## src/rtl/s2p_pkg.sv

```systemverilog
// Shared types and helpers for the serial-to-parallel gatherer.
package s2p_pkg;

  typedef enum logic {
    FILL = 1'b0,
    HELD = 1'b1
  } state_e;

  // Width needed to hold a lane count in the range 0..max_lanes.
  function automatic int unsigned cnt_width(input int unsigned max_lanes);
    return $clog2(max_lanes + 1);
  endfunction

  // Out-of-range group sizes (zero or larger than the lane count) select all lanes.
  function automatic int unsigned clamp_group(input int unsigned size, input int unsigned max_size);
    if ((size == 0) || (size > max_size)) begin
      return max_size;
    end
    return size;
  endfunction

endpackage

```

## src/rtl/s2p_out_slot.sv

```systemverilog
// Single-entry valid/ready output register carrying a gathered word and its lane count.
module s2p_out_slot #(
  parameter int unsigned DATA_W = 128,
  parameter int unsigned CNT_W  = 3
) (
  input  logic              clk,
  input  logic              rst,
  input  logic              load,
  input  logic [DATA_W-1:0] load_data,
  input  logic [CNT_W-1:0]  load_count,
  input  logic              out_ready,
  output logic              out_valid,
  output logic [DATA_W-1:0] out_data,
  output logic [CNT_W-1:0]  out_count
);

  logic              valid_q, valid_d;
  logic [DATA_W-1:0] data_q, data_d;
  logic [CNT_W-1:0]  count_q, count_d;

  // The producer only loads when the slot is empty or draining this cycle.
  always_comb begin
    valid_d = valid_q;
    data_d  = data_q;
    count_d = count_q;
    if (load) begin
      valid_d = 1'b1;
      data_d  = load_data;
      count_d = load_count;
    end else if (out_ready) begin
      valid_d = 1'b0;
    end
  end

  always_ff @(posedge clk or posedge rst) begin
    if (rst) begin
      valid_q <= 1'b0;
      data_q  <= '0;
      count_q <= '0;
    end else begin
      valid_q <= valid_d;
      data_q  <= data_d;
      count_q <= count_d;
    end
  end

  assign out_valid = valid_q;
  assign out_data  = data_q;
  assign out_count = count_q;

endmodule

```

## src/rtl/s2p_gather.sv

```systemverilog
// Gathers 1..MAX_LANES serial samples into one wide word with valid/ready backpressure and flush.
module s2p_gather
  import s2p_pkg::*;
#(
  parameter int unsigned MAX_LANES = 4,
  parameter int unsigned SAMPLE_W  = 32,
  parameter int unsigned CNT_W     = cnt_width(MAX_LANES)
) (
  input  logic                          clk,
  input  logic                          rst,
  input  logic [SAMPLE_W-1:0]           in_data,
  input  logic                          in_valid,
  output logic                          in_ready,
  input  logic [CNT_W-1:0]              group_size,
  input  logic                          flush,
  output logic [MAX_LANES*SAMPLE_W-1:0] out_data,
  output logic [CNT_W-1:0]              out_count,
  output logic                          out_valid,
  input  logic                          out_ready
);

  localparam int unsigned DATA_W = MAX_LANES * SAMPLE_W;

  state_e              state_q, state_d;
  logic [CNT_W-1:0]    cnt_q, cnt_d;
  logic [CNT_W-1:0]    gs_q, gs_d;
  logic [DATA_W-1:0]   asm_q, asm_d;
  logic                in_ready_q, in_ready_d;

  logic                accept_c;
  logic                out_free_c;
  logic                done_c;
  logic [CNT_W-1:0]    gs_eff_c;
  logic [CNT_W-1:0]    cnt_p_c;
  logic [DATA_W-1:0]   written_c;

  logic                load;
  logic [DATA_W-1:0]   load_data;
  logic [CNT_W-1:0]    load_count;

  assign out_free_c = !out_valid || out_ready;

  // Next-state, assembly update and output-slot load decision.
  always_comb begin
    state_d    = state_q;
    cnt_d      = cnt_q;
    gs_d       = gs_q;
    asm_d      = asm_q;
    load       = 1'b0;
    load_data  = asm_q;
    load_count = cnt_q;
    accept_c   = 1'b0;
    done_c     = 1'b0;
    gs_eff_c   = gs_q;
    cnt_p_c    = cnt_q;
    written_c  = asm_q;

    unique case (state_q)
      FILL: begin
        accept_c = in_valid && in_ready_q;
        // A new group starts from an all-zero word so unwritten lanes read as zero.
        written_c = (cnt_q == '0) ? '0 : asm_q;
        if (accept_c) begin
          for (int unsigned i = 0; i < MAX_LANES; i++) begin
            if (CNT_W'(i) == cnt_q) begin
              written_c[i*SAMPLE_W +: SAMPLE_W] = in_data;
            end
          end
        end
        if (accept_c && (cnt_q == '0)) begin
          gs_eff_c = CNT_W'(clamp_group(32'(group_size), MAX_LANES));
        end
        cnt_p_c = cnt_q + CNT_W'(accept_c);
        done_c  = (accept_c && (cnt_p_c == gs_eff_c)) || (flush && (cnt_p_c != '0));

        if (accept_c) begin
          gs_d  = gs_eff_c;
          asm_d = written_c;
          cnt_d = cnt_p_c;
        end
        if (done_c) begin
          if (out_free_c) begin
            load       = 1'b1;
            load_data  = written_c;
            load_count = cnt_p_c;
            cnt_d      = '0;
            asm_d      = '0;
          end else begin
            // cnt_q keeps the lane count of the parked group while HELD.
            state_d = HELD;
          end
        end
      end

      HELD: begin
        if (out_ready) begin
          load       = 1'b1;
          load_data  = asm_q;
          load_count = cnt_q;
          cnt_d      = '0;
          asm_d      = '0;
          state_d    = FILL;
        end
      end

      default: begin
        state_d = FILL;
      end
    endcase

    in_ready_d = (state_d == FILL);
  end

  always_ff @(posedge clk or posedge rst) begin
    if (rst) begin
      state_q    <= FILL;
      cnt_q      <= '0;
      gs_q       <= '0;
      asm_q      <= '0;
      in_ready_q <= 1'b1;
    end else begin
      state_q    <= state_d;
      cnt_q      <= cnt_d;
      gs_q       <= gs_d;
      asm_q      <= asm_d;
      in_ready_q <= in_ready_d;
    end
  end

  assign in_ready = in_ready_q;

  s2p_out_slot #(
    .DATA_W (DATA_W),
    .CNT_W  (CNT_W)
  ) u_out_slot (
    .clk        (clk),
    .rst        (rst),
    .load       (load),
    .load_data  (load_data),
    .load_count (load_count),
    .out_ready  (out_ready),
    .out_valid  (out_valid),
    .out_data   (out_data),
    .out_count  (out_count)
  );

endmodule

```

## config.mk

```make
export PLATFORM = ihp-sg13g2
export DESIGN_NAME = s2p_gather
export DESIGN_NICKNAME = d
export VERILOG_FILES = /design/src/rtl/s2p_pkg.sv /design/src/rtl/s2p_out_slot.sv /design/src/rtl/s2p_gather.sv
export SDC_FILE = /design/constraint.sdc
export NUM_CORES = 1
export LEC_CHECK = 0
export BUFFER_PORTS_ARGS = -buffer_cell sg13g2_buf_2
export CAP_MARGIN = 10
export CORE_AREA = 25 25 280 347
export CTS_CLUSTER_DIAMETER = 80
export DETAILED_ROUTE_END_ITERATION = 16
export DIE_AREA = 0 0 305 372
export PLACE_DENSITY = 0.55
export RECOVER_POWER = 50
export SYNTH_ARGS = -nofsm -noshare
export SYNTH_HDL_FRONTEND = slang
export SYNTH_SLANG_ARGS = --single-unit
```

## constraint.sdc

```tcl
create_clock -name clk -period 7.15 [get_ports clk]
set_clock_uncertainty 0.05 [all_clocks]
set_input_delay 0.715 -clock clk [delete_from_list [all_inputs] [get_ports clk]]
set_output_delay 0.715 -clock clk [all_outputs]
set_load 0.01 [all_outputs]
```

## Yosys cells after proc, flatten, opt, wreduce, memory -nomap -nowiden

Cells that the tools add are included.

| cells by class | value |
|---|---|
| muxes and demuxes | 39 |
| add/sub/neg operators | 1 |
| magnitude comparators | 1 |
| equal/unequal tests | 5 |
| reductions and logical operators | 13 |
| bitwise operators | 2 |

Operators with widths:

| operator | number |
|---|---|
| 128-bit two-way mux | 8 |
| 128-bit one-hot mux with 2 select lines | 2 |
| 32-bit two-way mux | 4 |
| 3-bit two-way mux | 10 |
| 3-bit one-hot mux with 2 select lines | 2 |
| 1-bit two-way mux | 11 |
| 2-bit by 3-bit equality test with 1-bit output (first input constant) | 2 |
| 3-bit zero test | 2 |
| 1-bit logical AND | 4 |
| 1-bit one-hot mux with 2 select lines | 2 |
| 3-bit by 1-bit adder with 3-bit output | 1 |
| 1-bit by 3-bit equality test with 1-bit output (first input constant) | 1 |
| 3-bit equality test | 1 |
| 3-bit > comparator (second input constant) | 1 |
| 1-bit logical OR | 3 |
| 3-bit nonzero test | 1 |
| 2-bit != test (second input constant) | 1 |
| 1-bit inverter | 2 |
| 2-bit AND reduction | 1 |
| 2-bit nonzero test | 1 |
| 1-bit zero test | 1 |

| word-level totals | value |
|---|---|
| logic and storage cells | 69 |
| output and inout port bits | 133 |
| bits of input ports | 40 |
| flip-flop bits (word level) | 268 |

## Depth between registers and ports, before layout

Gate-level depths: netlist of the first run.

| depth | value |
|---|---|
| depth in word-level cells | 14 |
| gate-level depth with buffers | 12 |
| depth with buffers taken out | 7 |

## Cells and area by module

A second synthesis of the first run with hierarchy kept.

| unflattened totals | value |
|---|---|
| cells, all modules | 1130 |
| area, all modules | 22411.4 um2 |

Modules (own cells, without submodules):

| module | area each (um2) | cells each | instances | seq. area each (um2) |
|---|---|---|---|---|
| s2p_gather | 13040.1 | 849 | 1 | 6662.5 |
| s2p_out_slot | 9371.4 | 281 | 1 | 6466.5 |

## Worst setup path before layout of the first run

Ideal clock, no wire load.

| path | value |
|---|---|
| path kind | input to register |
| start | input in_valid |
| end | register asm_q[0] |
| path slack | 4985 ps |
| arrival | 1992 ps |
| data required time | 6978 ps |
| setup time | 122 ps |
| buffers on the path | 5 |
| stages on the path | 12 |
| cell sequence | nand3b_1 -> buf_2 -> xnor2_1 -> nand3_1 -> a221oi_1 -> buf_8 -> a21oi_2 -> buf_4 -> o21ai_1 -> buf_8 -> buf_16 -> o21ai_1 |

| on the way | value |
|---|---|
| longest elaborated chain between the ends | 9 |
| elaborated cells between the ends (all ways) | 15 |
| those cells by class | add/sub (1); eq/ne (1); mux (7); reduce/logical (6) |

RTL lines:

| what | RTL line | RTL |
|---|---|---|
| start: declaration | s2p_gather.sv:12 | `input logic in_valid,` |
| 1-bit logical AND * | s2p_gather.sv:60 | `accept_c = in_valid && in_ready_q;` |
| parallel branches: the longest is 6 deep, another holds 3-bit by 1-bit adder with 3-bit output | n/a |  |
| 128-bit two-way mux * | s2p_gather.sv:81 | `if (done_c) begin` |
| 128-bit one-hot mux with 2 select lines * | s2p_gather.sv:58 | `unique case (state_q)` |
| end signal: assignment | s2p_gather.sv:125 | `asm_q <= asm_d;` |
| end: declaration | s2p_gather.sv:27 | `logic [DATA_W-1:0] asm_q, asm_d;` |

Every way passes the cells marked *. The select of a mux whose other input is x is not followed.
A chain may end at the register's enable or synchronous reset.

## Worst setup path in the final report of the first run

| path | value |
|---|---|
| start | input in_valid |
| end | register u_out_slot.data_q[43] (netlist: u_out_slot.out_data[43]) |

| on the way | value |
|---|---|
| longest elaborated chain between the ends | 9 |
| elaborated cells between the ends (all ways) | 16 |
| those cells by class | add/sub (1); eq/ne (1); mux (8); reduce/logical (6) |

RTL lines:

| what | RTL line | RTL |
|---|---|---|
| 1-bit logical AND * | s2p_gather.sv:60 |  |
| parallel branches: the longest is 8 deep, another holds 3-bit by 1-bit adder with 3-bit output | n/a |  |
| end signal: assignment | s2p_out_slot.sv:42 | `data_q <= data_d;` |
| end: declaration | s2p_out_slot.sv:18 | `logic [DATA_W-1:0] data_q, data_d;` |

Marks and branches as above.

==> metrics.md, run 1 <==
| Metric | Value |
|---|---|
| Nets@finish | `1781` |
| Number of endpoints with negative hold slack in the final report | `0` |
| Delay-heaviest family, CP | `buffers and inverters` |
| Power consumption | `6.49 mW` |
| Internal power of the cells | `4.46 mW` |
| Average wire per standard cell | `36.6 um` |
| Reported net switching power | `2.02 mW` |
| Maximum fanout count along the critical path | `8` |
| R2r startpoint | `cnt_q[0]$_DFFE_PP0P_` |
| Post-synthesis average cell area | `16.2 um^2` |
| Floorplan die area | `113000 um^2` |
| Global-route wire length before repair | `94000 um` |
| Remaining global-route overflow | `0` |
| Clock tree root driver cell | `buf_16` |
| Setup repair after global routing missed its margin | `false` |
| Required time at the endpoint of the critical path | `7.24 ns` |
| Library cell contributing the largest single delay on the critical path | `a21oi_1` |
| Final routed DRC violation total | `0` |
| Yosys synthesis warning count | `1` |
| Pins over their fanout limit | `0` |
| Crit Path Category | `input pin to flip-flop` |
| Worst hold-check slack | `0.231 ns` |
| Number of vias in the routed layout | `11700` |
| Overall track demand over capacity in global routing | `7.29%` |
| Tightest Pin Transition | `0.542 ns` |
| Final sum of negative setup slack | `0 ns` |
| Share of power burned in the clock network | `23.0%` |
| Top cell by count, worst path | `buf_1` |
| Via-per-instance ratio | `6.70` |
| Crit path DAT | `3.44 ns` |
| Synthesized netlist net count | `1537` |
| Tmin final | `3.35 ns` |
| FP Rows | `84` |
| Share of cells above drive strength 1 | `5.66%` |
| Total detailed-routing wirelength | `64000 um` |
| Hold Startpoint | `u_out_slot.out_data[82]$_DFFE_PP0P_` |
| Clock tree from TritonCTS | `built` |
| Sink Count | `268` |
| Setup violators final | `0` |
| Post-placement worst setup slack | `3.62 ns` |
| Seq/Total Area, Yosys | `54.3%` |
| Ordered list of cells on the worst path | `buf_1 -> nor2b_1 -> nand4_1 -> nand3_1 -> a21oi_1 -> a21oi_1 -> buf_1 -> buf_1 -> buf_1 -> buf_1 -> buf_1 -> buf_1 -> buf_1 -> buf_1 -> a221oi_1 -> a22oi_1` |
| Seq cells post-synth | `268` |
| Number of global-route vias before repair | `12200` |
| # diodes | `0` |
| Worst-case clock buffer depth | `3` |
| I/O pin cnt | `173` |
| Count of cells resized by post-cts repair | `0` |
| Number of tapcells | `0` |
| Switching Fraction | `31.2%` |
| Global placement routability congestion | `0.519` |
| Total number of H-tree levels | `3` |
| P per Cell Area | `236 nW/um^2` |
| Leak | `3450 nW` |
| Total setup buffers inserted after CTS | `0` |
| Pin count of the biggest net entering global routing | `9` |
| Number of I/O port buffers | `172` |
| Element type at the critical path end | `flip-flop` |
| Cts bufs inserted | `44` |
| Number of iterations in the first detailed-routing pass | `5` |
| Die height | `372 um` |
| Remaining number of nets flagged by the antenna check after routing | `0` |
| Distinct cells, synth | `30` |
| Initial Utilization | `29.9%` |
| Worst vdd ir | `6.60 mV` |
| Clock-pin slew on the worst setup and hold paths | `0.02 ns` |
| Slew Viols, Final | `0` |
| Final-layout fill cell count | `5311` |
| Class of the worst hold path | `flip-flop to flip-flop` |
| Later-pin clock latency in the skew report | `0.27 ns` |
| Die X | `305 um` |
| Top FF cell, synth | `dfrbpq_1` |
| Post-detail-place hpwl | `49800 um` |
| Max Freq | `299 MHz` |
| Crit share post-route | `46.8%` |
| Layout Area Growth over Synthesis | `13.7%` |
| Fraction of power consumed by combinational cells | `29.1%` |
| Post-synthesis cell count | `1497` |
| Total core area | `80800 um^2` |
| Relative slew slack | `78.4%` |
| Buffers and inverters on the worst path | `9` |
| Initial antenna violation count | `0` |
| Reported max-cap violation count | `0` |
| Hold-fix buffer count after cts | `0` |
| Critical path's largest stage delay | `0.29 ns` |
| Critical path startpoint category | `input pin` |
| Outcome | `complete, no violations` |
| Area of the mapped netlist | `24200 um^2` |
| Sequential cell area | `13100 um^2` |
| Sequential share of power | `47.9%` |
| Count of routing violations after the opening detailed-route iteration | `925` |
| Area of combinational cells with multiple inputs | `8080 um^2` |
| Critical Path Start | `in_valid` |
| Final critical-path setup slack | `3.80 ns` |
[cells by family after synthesis]
logic type / after synthesis / share of synthesized area [%]
AO/OA/AOI/OAI: 500 / 22.8
multiplexers: 4 / 0.300
AND/OR/NAND/NOR: 313 / 10.1
flip-flops: 268 / 54.3
buffers and inverters: 409 / 12.3
XOR/XNOR: 3 / 0.180
[final cells by class]
| class | count | share of cell area [%] |
|---|---|---|
| sequential | 268 | 47.8 |
| multi-input combinational | 820 | 29.4 |
| timing repair buffer | 356 | 9.65 |
| clock buffer | 49 | 8.09 |
| inverter | 251 | 4.98 |
| clock inverter | 5 | 0.145 |
[metrics by stage]
| step | util [%] | cells | area (um^2) |
|---|---|---|---|
| 2_1_floorplan | - | 1497 | 24200 |
| 3_3_place_gp | 31.5 | 1695 | 25500 |
| 3_5_place_dp | 31.5 | 1695 | 25500 |
| 4_1_cts | 34.3 | 1749 | 27700 |
| 5_1_grt | 34.0 | 1749 | 27500 |
| 6_report | 34.0 | 1749 | 27500 |
[power groups by stage]
stage,Sequential (mW),Clock (mW),Combinational [mW]
2_1_floorplan,3.16,0,1.19
3_3_place_gp,3.12,0,1.96
3_5_place_dp,3.13,0,1.97
4_1_cts,3.12,1.50,1.99
5_1_grt,3.16,1.56,2.13
6_report,3.11,1.49,1.89
[registers in the layout, indices dropped and copies added, names as in the netlist]
signal and flops:
asm_q 128, state_q 1, cnt_q 3, u_out_slot.out_data 128, gs_q 3, u_out_slot.out_valid 1, in_ready 1, u_out_slot.out_count 3
[worst min-delay path: stages, from the launching register on]
cell and delay, ns:
dfrbpq_1 0.17, nand2_1 0.04, o21ai_1 0.04
[routing by layer]
layer,vias to the layer above,global-route usage (%),routed length (um)
Metal5,-,0,80
Metal4,9,0.0677,2120
Metal3,343,12.6,31000
Metal2,5578,16.9,30800
Metal1,5783,-,-
[Yosys cell counts (4+ instances only)]
library cell | number | area, um^2
nand3_1 | 10 | 90.7
inv_1 | 250 | 1360
and2_1 | 39 | 354
mux2_1 | 4 | 72.6
a21o_1 | 19 | 241
buf_8 | 13 | 307
a22oi_1 | 84 | 911
a21oi_1 | 49 | 445
dfrbpq_1 | 268 | 13100
buf_2 | 37 | 336
nand2b_1 | 4 | 36.3
nand2_1 | 189 | 1370
a221oi_1 | 135 | 1960
o21ai_1 | 208 | 1890
buf_4 | 10 | 145
buf_1 | 95 | 689
nor2b_1 | 7 | 63.5
a21oi_2 | 5 | 72.6
nor2_1 | 50 | 363
[layout by cell type, fill, tap and decap left out, types with 49 or more instances in the layout]
master	Yosys	routed
a21oi_1	49	49
a221oi_1	135	135
a22oi_1	84	84
buf_1	95	318
buf_16	3	49
dfrbpq_1	268	268
inv_1	250	250
nand2_1	189	189
nor2_1	50	50
o21ai_1	208	208
[final timing paths]
check	endpoint	slack (ns)	depth (start not counted)
setup / recovery	u_out_slot.out_data[43]$_DFFE_PP0P_	3.80	16
setup reg to reg	u_out_slot.out_data[43]$_DFFE_PP0P_	3.92	16
max in group asynchronous	u_out_slot.out_data[123]$_DFFE_PP0P_	4.58	9
hold / removal	u_out_slot.out_data[82]$_DFFE_PP0P_	0.23	2
hold reg to reg	u_out_slot.out_data[82]$_DFFE_PP0P_	0.23	2
min in group asynchronous	u_out_slot.out_data[102]$_DFFE_PP0P_	0.71	2
(Power assumes the default switching activity.)
==> run 2, diff against run 1 <==
- PLACE_DENSITY: 0.55 -> 0.57
- clock period: 7.15 -> 2.92 ns (I/O delays scaled with it)
==> run 2 against run 1 <==
Against the previous run:
- clock power rose to 2.5 times the previous value
- die area did not move
- global-route usage rose by 0.19 points
- sequential share of layout area fell by 0.71 points
- flip-flop and latch count did not move
- critical path type is now flip-flop to flip-flop
- largest power group unchanged
==> metrics.md, run 2 (synthesis results as in run 1) <==
| Metric | Value |
|---|---|
| Outcome | `complete, no violations` |
| Crit path DAT | `2.61 ns` |
| Sink Count | `268` |
| Total number of H-tree levels | `3` |
| Die X | `305 um` |
| Pin count of the biggest net entering global routing | `9` |
| Remaining number of nets flagged by the antenna check after routing | `0` |
| Initial Utilization | `29.9%` |
| P per Cell Area | `579 nW/um^2` |
| Total setup buffers inserted after CTS | `0` |
| Count of routing violations after the opening detailed-route iteration | `846` |
| # diodes | `0` |
| Number of vias in the routed layout | `12000` |
| Clock tree from TritonCTS | `built` |
| Relative slew slack | `76.4%` |
| Setup repair after global routing missed its margin | `false` |
| Maximum fanout count along the critical path | `8` |
| Number of I/O port buffers | `172` |
| Remaining global-route overflow | `0` |
| Detailed-routing wirelength on Metal2 | `32000 um` |
| Required time at the endpoint of the critical path | `3.01 ns` |
| FP Rows | `84` |
| Layout Area Growth over Synthesis | `15.4%` |
| Area after detailed placement | `25800 um^2` |
| Global placement routability congestion | `0.541` |
| Crit share post-route | `86.2%` |
| Initial antenna violation count | `0` |
| Total core area | `80800 um^2` |
| Via-per-instance ratio | `6.72` |
| Element type at the critical path end | `flip-flop` |
| Average wire per standard cell | `36.8 um` |
| Class of the worst hold path | `input pin to flip-flop` |
| Die height | `372 um` |
| Nets@finish | `1814` |
| Pins over their fanout limit | `0` |
| Number of tapcells | `0` |
| Area of combinational cells with multiple inputs | `8080 um^2` |
| Share of the core filled with cells | `34.5%` |
| Final-layout fill cell count | `5304` |
| Critical path startpoint category | `flip-flop` |
| Number of iterations in the first detailed-routing pass | `5` |
| Crit Path Category | `flip-flop to flip-flop` |
| Most frequent cells in the layout | `326 x buf_1, 268 x dfrbpq_1, 253 x inv_1` |
| Metal3 Routed Length | `31700 um` |
| Leak | `3430 nW` |
| Max Freq | `397 MHz` |
| Wire length on Metal4 | `2030 um` |
| Final sum of negative setup slack | `0 ns` |
| Share of cells above drive strength 1 | `6.89%` |
| Reported max-cap violation count | `0` |
| I/O pin cnt | `173` |
| Tightest Pin Transition | `0.591 ns` |
| Number of endpoints with negative hold slack in the final report | `0` |
| Most common cell after layout, fill and taps aside | `buf_1` |
| Slew Viols, Final | `0` |
| Tmin final | `2.52 ns` |
| Post-detail-place hpwl | `50500 um` |
| Setup violators final | `0` |
| Floorplan die area | `113000 um^2` |
| Hold-fix buffer count after cts | `0` |
| Final routed DRC violation total | `0` |
| Final Instance Area | `27900 um^2` |
| Count of cells resized by post-cts repair | `0` |
| Global-route wire length before repair | `96400 um` |
| Number of global-route vias before repair | `12500` |
| Clock tree root driver cell | `buf_16` |
| Overall track demand over capacity in global routing | `7.49%` |
| Worst vdd ir | `10.9 mV` |
| Cts bufs inserted | `45` |
| Total detailed-routing wirelength | `65700 um` |
| Later-pin clock latency in the skew report | `0.27 ns` |
| Clock-pin slew on the worst setup and hold paths | `0.02 ns` |
| Worst-case clock buffer depth | `3` |
| Sequential cell area | `13100 um^2` |
run 2: changes by cell type in the layout (fill, tap and decap cells not counted):
cell,previous run,this run
buf_8,0,3
buf_2,38,53
buf_16,49,50
buf_4,0,7
buf_1,318,326
inv_2,5,3
inv_1,250,253
run 2: power breakdown:
part,internal [mW],switching (mW)
registers,7.08,0.521
logic,1.54,3.28
clock network,2.52,1.21
run 2: routing by layer:
| metal | track usage [%] | part of all wire (%) | up-vias |
|---|---|---|---|
| Metal1 | - | - | 5865 |
| Metal2 | 17.6 | 49 | 5805 |
| Metal3 | 12.7 | 48 | 309 |
| Metal4 | 0.102 | 3.1 | 7 |
| Metal5 | 0 | 0.065 | - |
run 2: worst paths after layout:
kind / start / endpoint / slack [ns] / depth (start not counted)
min in group asynchronous: rst / u_out_slot.out_data[39]$_DFFE_PP0P_ / 0.44 / 2
worst max-delay path: cnt_q[1]$_DFFE_PP0P_ / asm_q[18]$_DFFE_PP0P_ / 0.40 / 10
worst max register to register: cnt_q[1]$_DFFE_PP0P_ / asm_q[18]$_DFFE_PP0P_ / 0.40 / 10
max in group asynchronous: rst / u_out_slot.out_data[76]$_DFFE_PP0P_ / 1.32 / 6
worst min register to register: u_out_slot.out_data[82]$_DFFE_PP0P_ / u_out_slot.out_data[82]$_DFFE_PP0P_ / 0.23 / 2
worst min-delay path: in_data[15] / asm_q[79]$_DFFE_PP0P_ / 0.18 / 3
run 2: through the flow:
step | power, mW | std cells | hold slack [ns] | setup WS (ns)
after CTS | 16.4 | 1784 | 0.133 | 0.434
after global routing | 17.1 | 1784 | 0.137 | 0.117
final | 16.2 | 1784 | 0.176 | 0.403
after global placement | 12.6 | 1727 | 0.224 | 0.429
after detailed placement | 12.7 | 1727 | 0.226 | 0.349
after floorplan | 10.6 | 1497 | 0.220 | 0.0813
run 2: critical path, cell delays in order (launching register included):
cell and delay, ns:
dfrbpq_1 0.22, buf_1 0.18, inv_2 0.12, xnor2_1 0.19, nand3_1 0.20, a221oi_1 0.42
a21oi_2 0.23, o21ai_1 0.20, buf_2 0.20, buf_1 0.27, o21ai_1 0.10
run 2: layout make-up:
type                       instances  area share (%)
sequential                       268            47.1
multi-input combinational        820            28.9
timing repair buffer             388            10.7
clock buffer                      51            8.21
inverter                         251            4.90
clock inverter                     6           0.150
==> run 3, diff against run 2 <==
- CORE_AREA: 25 25 280 347 -> 25 25 271 335
- DIE_AREA: 0 0 305 372 -> 0 0 296 360
- SYNTH_HIERARCHICAL: unset -> 1
==> run 3 against run 2 <==
Against the previous run:
- die area down 6.1%
- routed wire length down 23%
- cell count down 20%
- setup slack better by 0.079 ns
- combinational power down 21%
- flip-flop and latch count unchanged
- non-clock buffer count down 51
- synthesized cell count down 25%
- worst hold slack better by 0.028 ns
- critical path depth up 2
- critical path type unchanged
- largest power group unchanged
==> metrics.md, run 3 <==
| Metric | Value |
|---|---|
| Initial Utilization | `29.8%` |
| Initial antenna violation count | `0` |
| Most instantiated cells after synthesis | `268 x dfrbpq_1, 247 x o21ai_1, 237 x nand2_1, 163 x mux2_1, 42 x inv_1` |
| Area share of the largest cell type after synthesis | `58.6%` |
| Cts bufs inserted | `43` |
| Multiplexer share of the synthesized area | `13.2%` |
| Area of combinational cells with multiple inputs | `7770 um^2` |
| Simple-gate share of the synthesized area | `10.4%` |
| Metal3 Routed Length | `25600 um` |
| Area of the mapped netlist | `22400 um^2` |
| Number of iterations in the first detailed-routing pass | `4` |
| Top cell by count, worst path | `buf_1` |
| Number of endpoints with negative hold slack in the final report | `0` |
| FP Rows | `81` |
| Leak | `3220 nW` |
| Floorplan die area | `107000 um^2` |
| Overall track demand over capacity in global routing | `6.10%` |
| Synthesized netlist net count | `1170` |
| P per Cell Area | `552 nW/um^2` |
| Maximum fanout count along the critical path | `8` |
| Layout Area Growth over Synthesis | `16.0%` |
| Pins over their fanout limit | `0` |
| Dominant combinational cell family by area after synthesis | `multiplexers` |
| Nets@finish | `1465` |
| Worst vdd ir | `8.98 mV` |
| Share of the synthesized area in compound gates (AO/OA/AOI/OAI) | `10.8%` |
| Critical path startpoint category | `flip-flop` |
| Top FF cell, synth | `dfrbpq_1` |
| Reported max-cap violation count | `0` |
| Post-detail-place hpwl | `39800 um` |
| Seq/Total Area, Yosys | `58.6%` |
| Element type at the critical path end | `flip-flop` |
| Post-synthesis cell count | `1130` |
| Required time at the endpoint of the critical path | `3.01 ns` |
| Relative slew slack | `70.5%` |
| Final critical-path setup slack | `0.482 ns` |
| Slew Viols, Final | `0` |
| Die X | `296 um` |
| Total setup buffers inserted after CTS | `0` |
| Share of power burned in the clock network | `25.2%` |
| Reported net switching power | `3.59 mW` |
| Total core area | `75100 um^2` |
| Buffers and inverters on the worst path | `4` |
| I/O pin cnt | `173` |
| Worst-case clock buffer depth | `3` |
| Sequential cell area | `13100 um^2` |
| Pin count of the biggest net entering global routing | `9` |
| Crit path DAT | `2.53 ns` |
| Post-synthesis average cell area | `19.8 um^2` |
| Largest cells by area after synthesis | `dfrbpq_1 59%, mux2_1 13%, o21ai_1 10%` |
| # diodes | `0` |
| Clock-pin slew on the worst setup and hold paths | `0.02 ns` |
| Yosys synthesis warning count | `4` |
| Total number of H-tree levels | `3` |
| Final-layout fill cell count | `4818` |
| Hold-fix buffer count after cts | `0` |
| Distinct cells, synth | `28` |
| Count of cells resized by post-cts repair | `0` |
| Most common cell after layout, fill and taps aside | `buf_1` |
| Delay-heaviest family, CP | `buffers and inverters` |
| Via-per-instance ratio | `6.18` |
| Worst hold-check slack | `0.205 ns` |
| Total detailed-routing wirelength | `50500 um` |
| Remaining number of nets flagged by the antenna check after routing | `0` |
| Number of I/O port buffers | `172` |
| Seq cells post-synth | `268` |
| Tightest Pin Transition | `0.739 ns` |
| Crit Path Category | `flip-flop to flip-flop` |
| Most instantiated library cell after synthesis | `dfrbpq_1` |
| Setup repair after global routing missed its margin | `false` |
| Yosys top cell by area | `dfrbpq_1` |
| Number of tapcells | `0` |
| Sequential share of power | `48.3%` |
| Synthesized-area fraction occupied by xor and xnor cells | `0.259%` |
| Average wire per standard cell | `35.3 um` |
| Sink Count | `268` |
| Remaining global-route overflow | `0` |
| Library cell contributing the largest single delay on the critical path | `a221oi_1` |
| Count of routing violations after the opening detailed-route iteration | `328` |
| Later-pin clock latency in the skew report | `0.26 ns` |
| Clock tree from TritonCTS | `built` |
| Critical path's largest stage delay | `0.34 ns` |
| Ordered list of cells on the worst path | `buf_1 -> or2_1 -> nor4_2 -> o21ai_1 -> a221oi_1 -> or2_1 -> buf_1 -> nand3_1 -> buf_1 -> buf_1 -> o21ai_1 -> mux2_1` |
| Internal power of the cells | `10.8 mW` |
| Post-placement worst setup slack | `0.350 ns` |
| Fraction of power consumed by combinational cells | `26.4%` |
| Number of global-route vias before repair | `9631` |
| Final sum of negative setup slack | `0 ns` |
| Detailed-routing wirelength on Metal2 | `24400 um` |
| Clock tree root driver cell | `buf_16` |
| Tmin final | `2.44 ns` |
| Global placement routability congestion | `0.512` |
| Global-route wire length before repair | `74600 um` |
| Wire length on Metal4 | `502 um` |
| Max Freq | `410 MHz` |
| Die height | `360 um` |
| Most frequent cells in the layout | `276 x buf_1, 268 x dfrbpq_1, 247 x o21ai_1` |
| Final routed DRC violation total | `0` |
| Class of the worst hold path | `input pin to flip-flop` |
| Share of cells above drive strength 1 | `8.18%` |
| Crit share post-route | `83.5%` |
| Outcome | `complete, no violations` |
| Switching Fraction | `25.0%` |
| Setup violators final | `0` |
| Number of vias in the routed layout | `8848` |
run 3: cell families (layout without fill, tap and decap cells):
logic type | Yosys count | in the layout
xor gates and xnor gates | 4 | 4
buffers and inverters | 129 | 430
muxes | 163 | 163
AOI/OAI and AO/OA | 265 | 265
and+or+nand+nor | 301 | 301
DFF | 268 | 268
run 3: worst min-delay path, cell delays in order:
cell and delay, ns:
buf_2 0.06, nand2b_1 0.06, o21ai_1 0.07
run 3: final cells by class:
cell class / count / share of cell area (%)
Clock buffer: 50 / 8.64
Clock inverter: 1 / 0.0209
Inverter: 42 / 0.879
Multi-Input combinational cell: 733 / 29.9
Sequential cell: 268 / 50.5
Timing Repair Buffer: 337 / 10.1
run 3: routing by layer:
metal / vias to the layer above / GRT usage, % / share of wire [%]
Metal5: - / 0 / 0
Metal4: 0 / 0 / 0.99
Metal3: 101 / 11.1 / 51
Metal2: 4112 / 13.5 / 48
Metal1: 4635 / - / -
run 3: worst paths after layout:
path,startpoint,cells after the start,slack (ns),to
max,cnt_q[1]$_DFFE_PP0P_,12,0.48,u_out_slot/out_data[36]$_DFFE_PP0P_
min,group_size[0],3,0.20,gs_q[0]$_DFFE_PP0P_
max reg2reg,cnt_q[1]$_DFFE_PP0P_,12,0.48,u_out_slot/out_data[36]$_DFFE_PP0P_
min reg2reg,asm_q[115]$_DFFE_PP0P_,2,0.23,asm_q[115]$_DFFE_PP0P_
max in group asynchronous,rst,5,1.53,u_out_slot/out_data[39]$_DFFE_PP0P_
min in group asynchronous,rst,2,0.38,asm_q[117]$_DFFE_PP0P_
run 3: per-stage QoR:
step / power (mW) / area (um^2) / std cells / util (%)
after floorplan: 9.97 / 22400 / 1130 / -
after global placement: 10.9 / 24000 / 1379 / 31.9
after global routing: 15.0 / 26000 / 1431 / 34.6
after CTS: 14.6 / 26300 / 1431 / 35.0
after detailed placement: 11.0 / 24000 / 1380 / 32.0
final: 14.4 / 26000 / 1431 / 34.6
run 3: power groups by stage:
stage                     logic, mW  clock network (mW)  registers, mW
after floorplan                2.96                   0           7.01
final                          3.80                3.63           6.94
after detailed placement       3.98                   0           7.00
after CTS                      3.98                3.65           6.97
after global routing           4.21                3.78           7.04
after global placement         3.94                   0           6.98
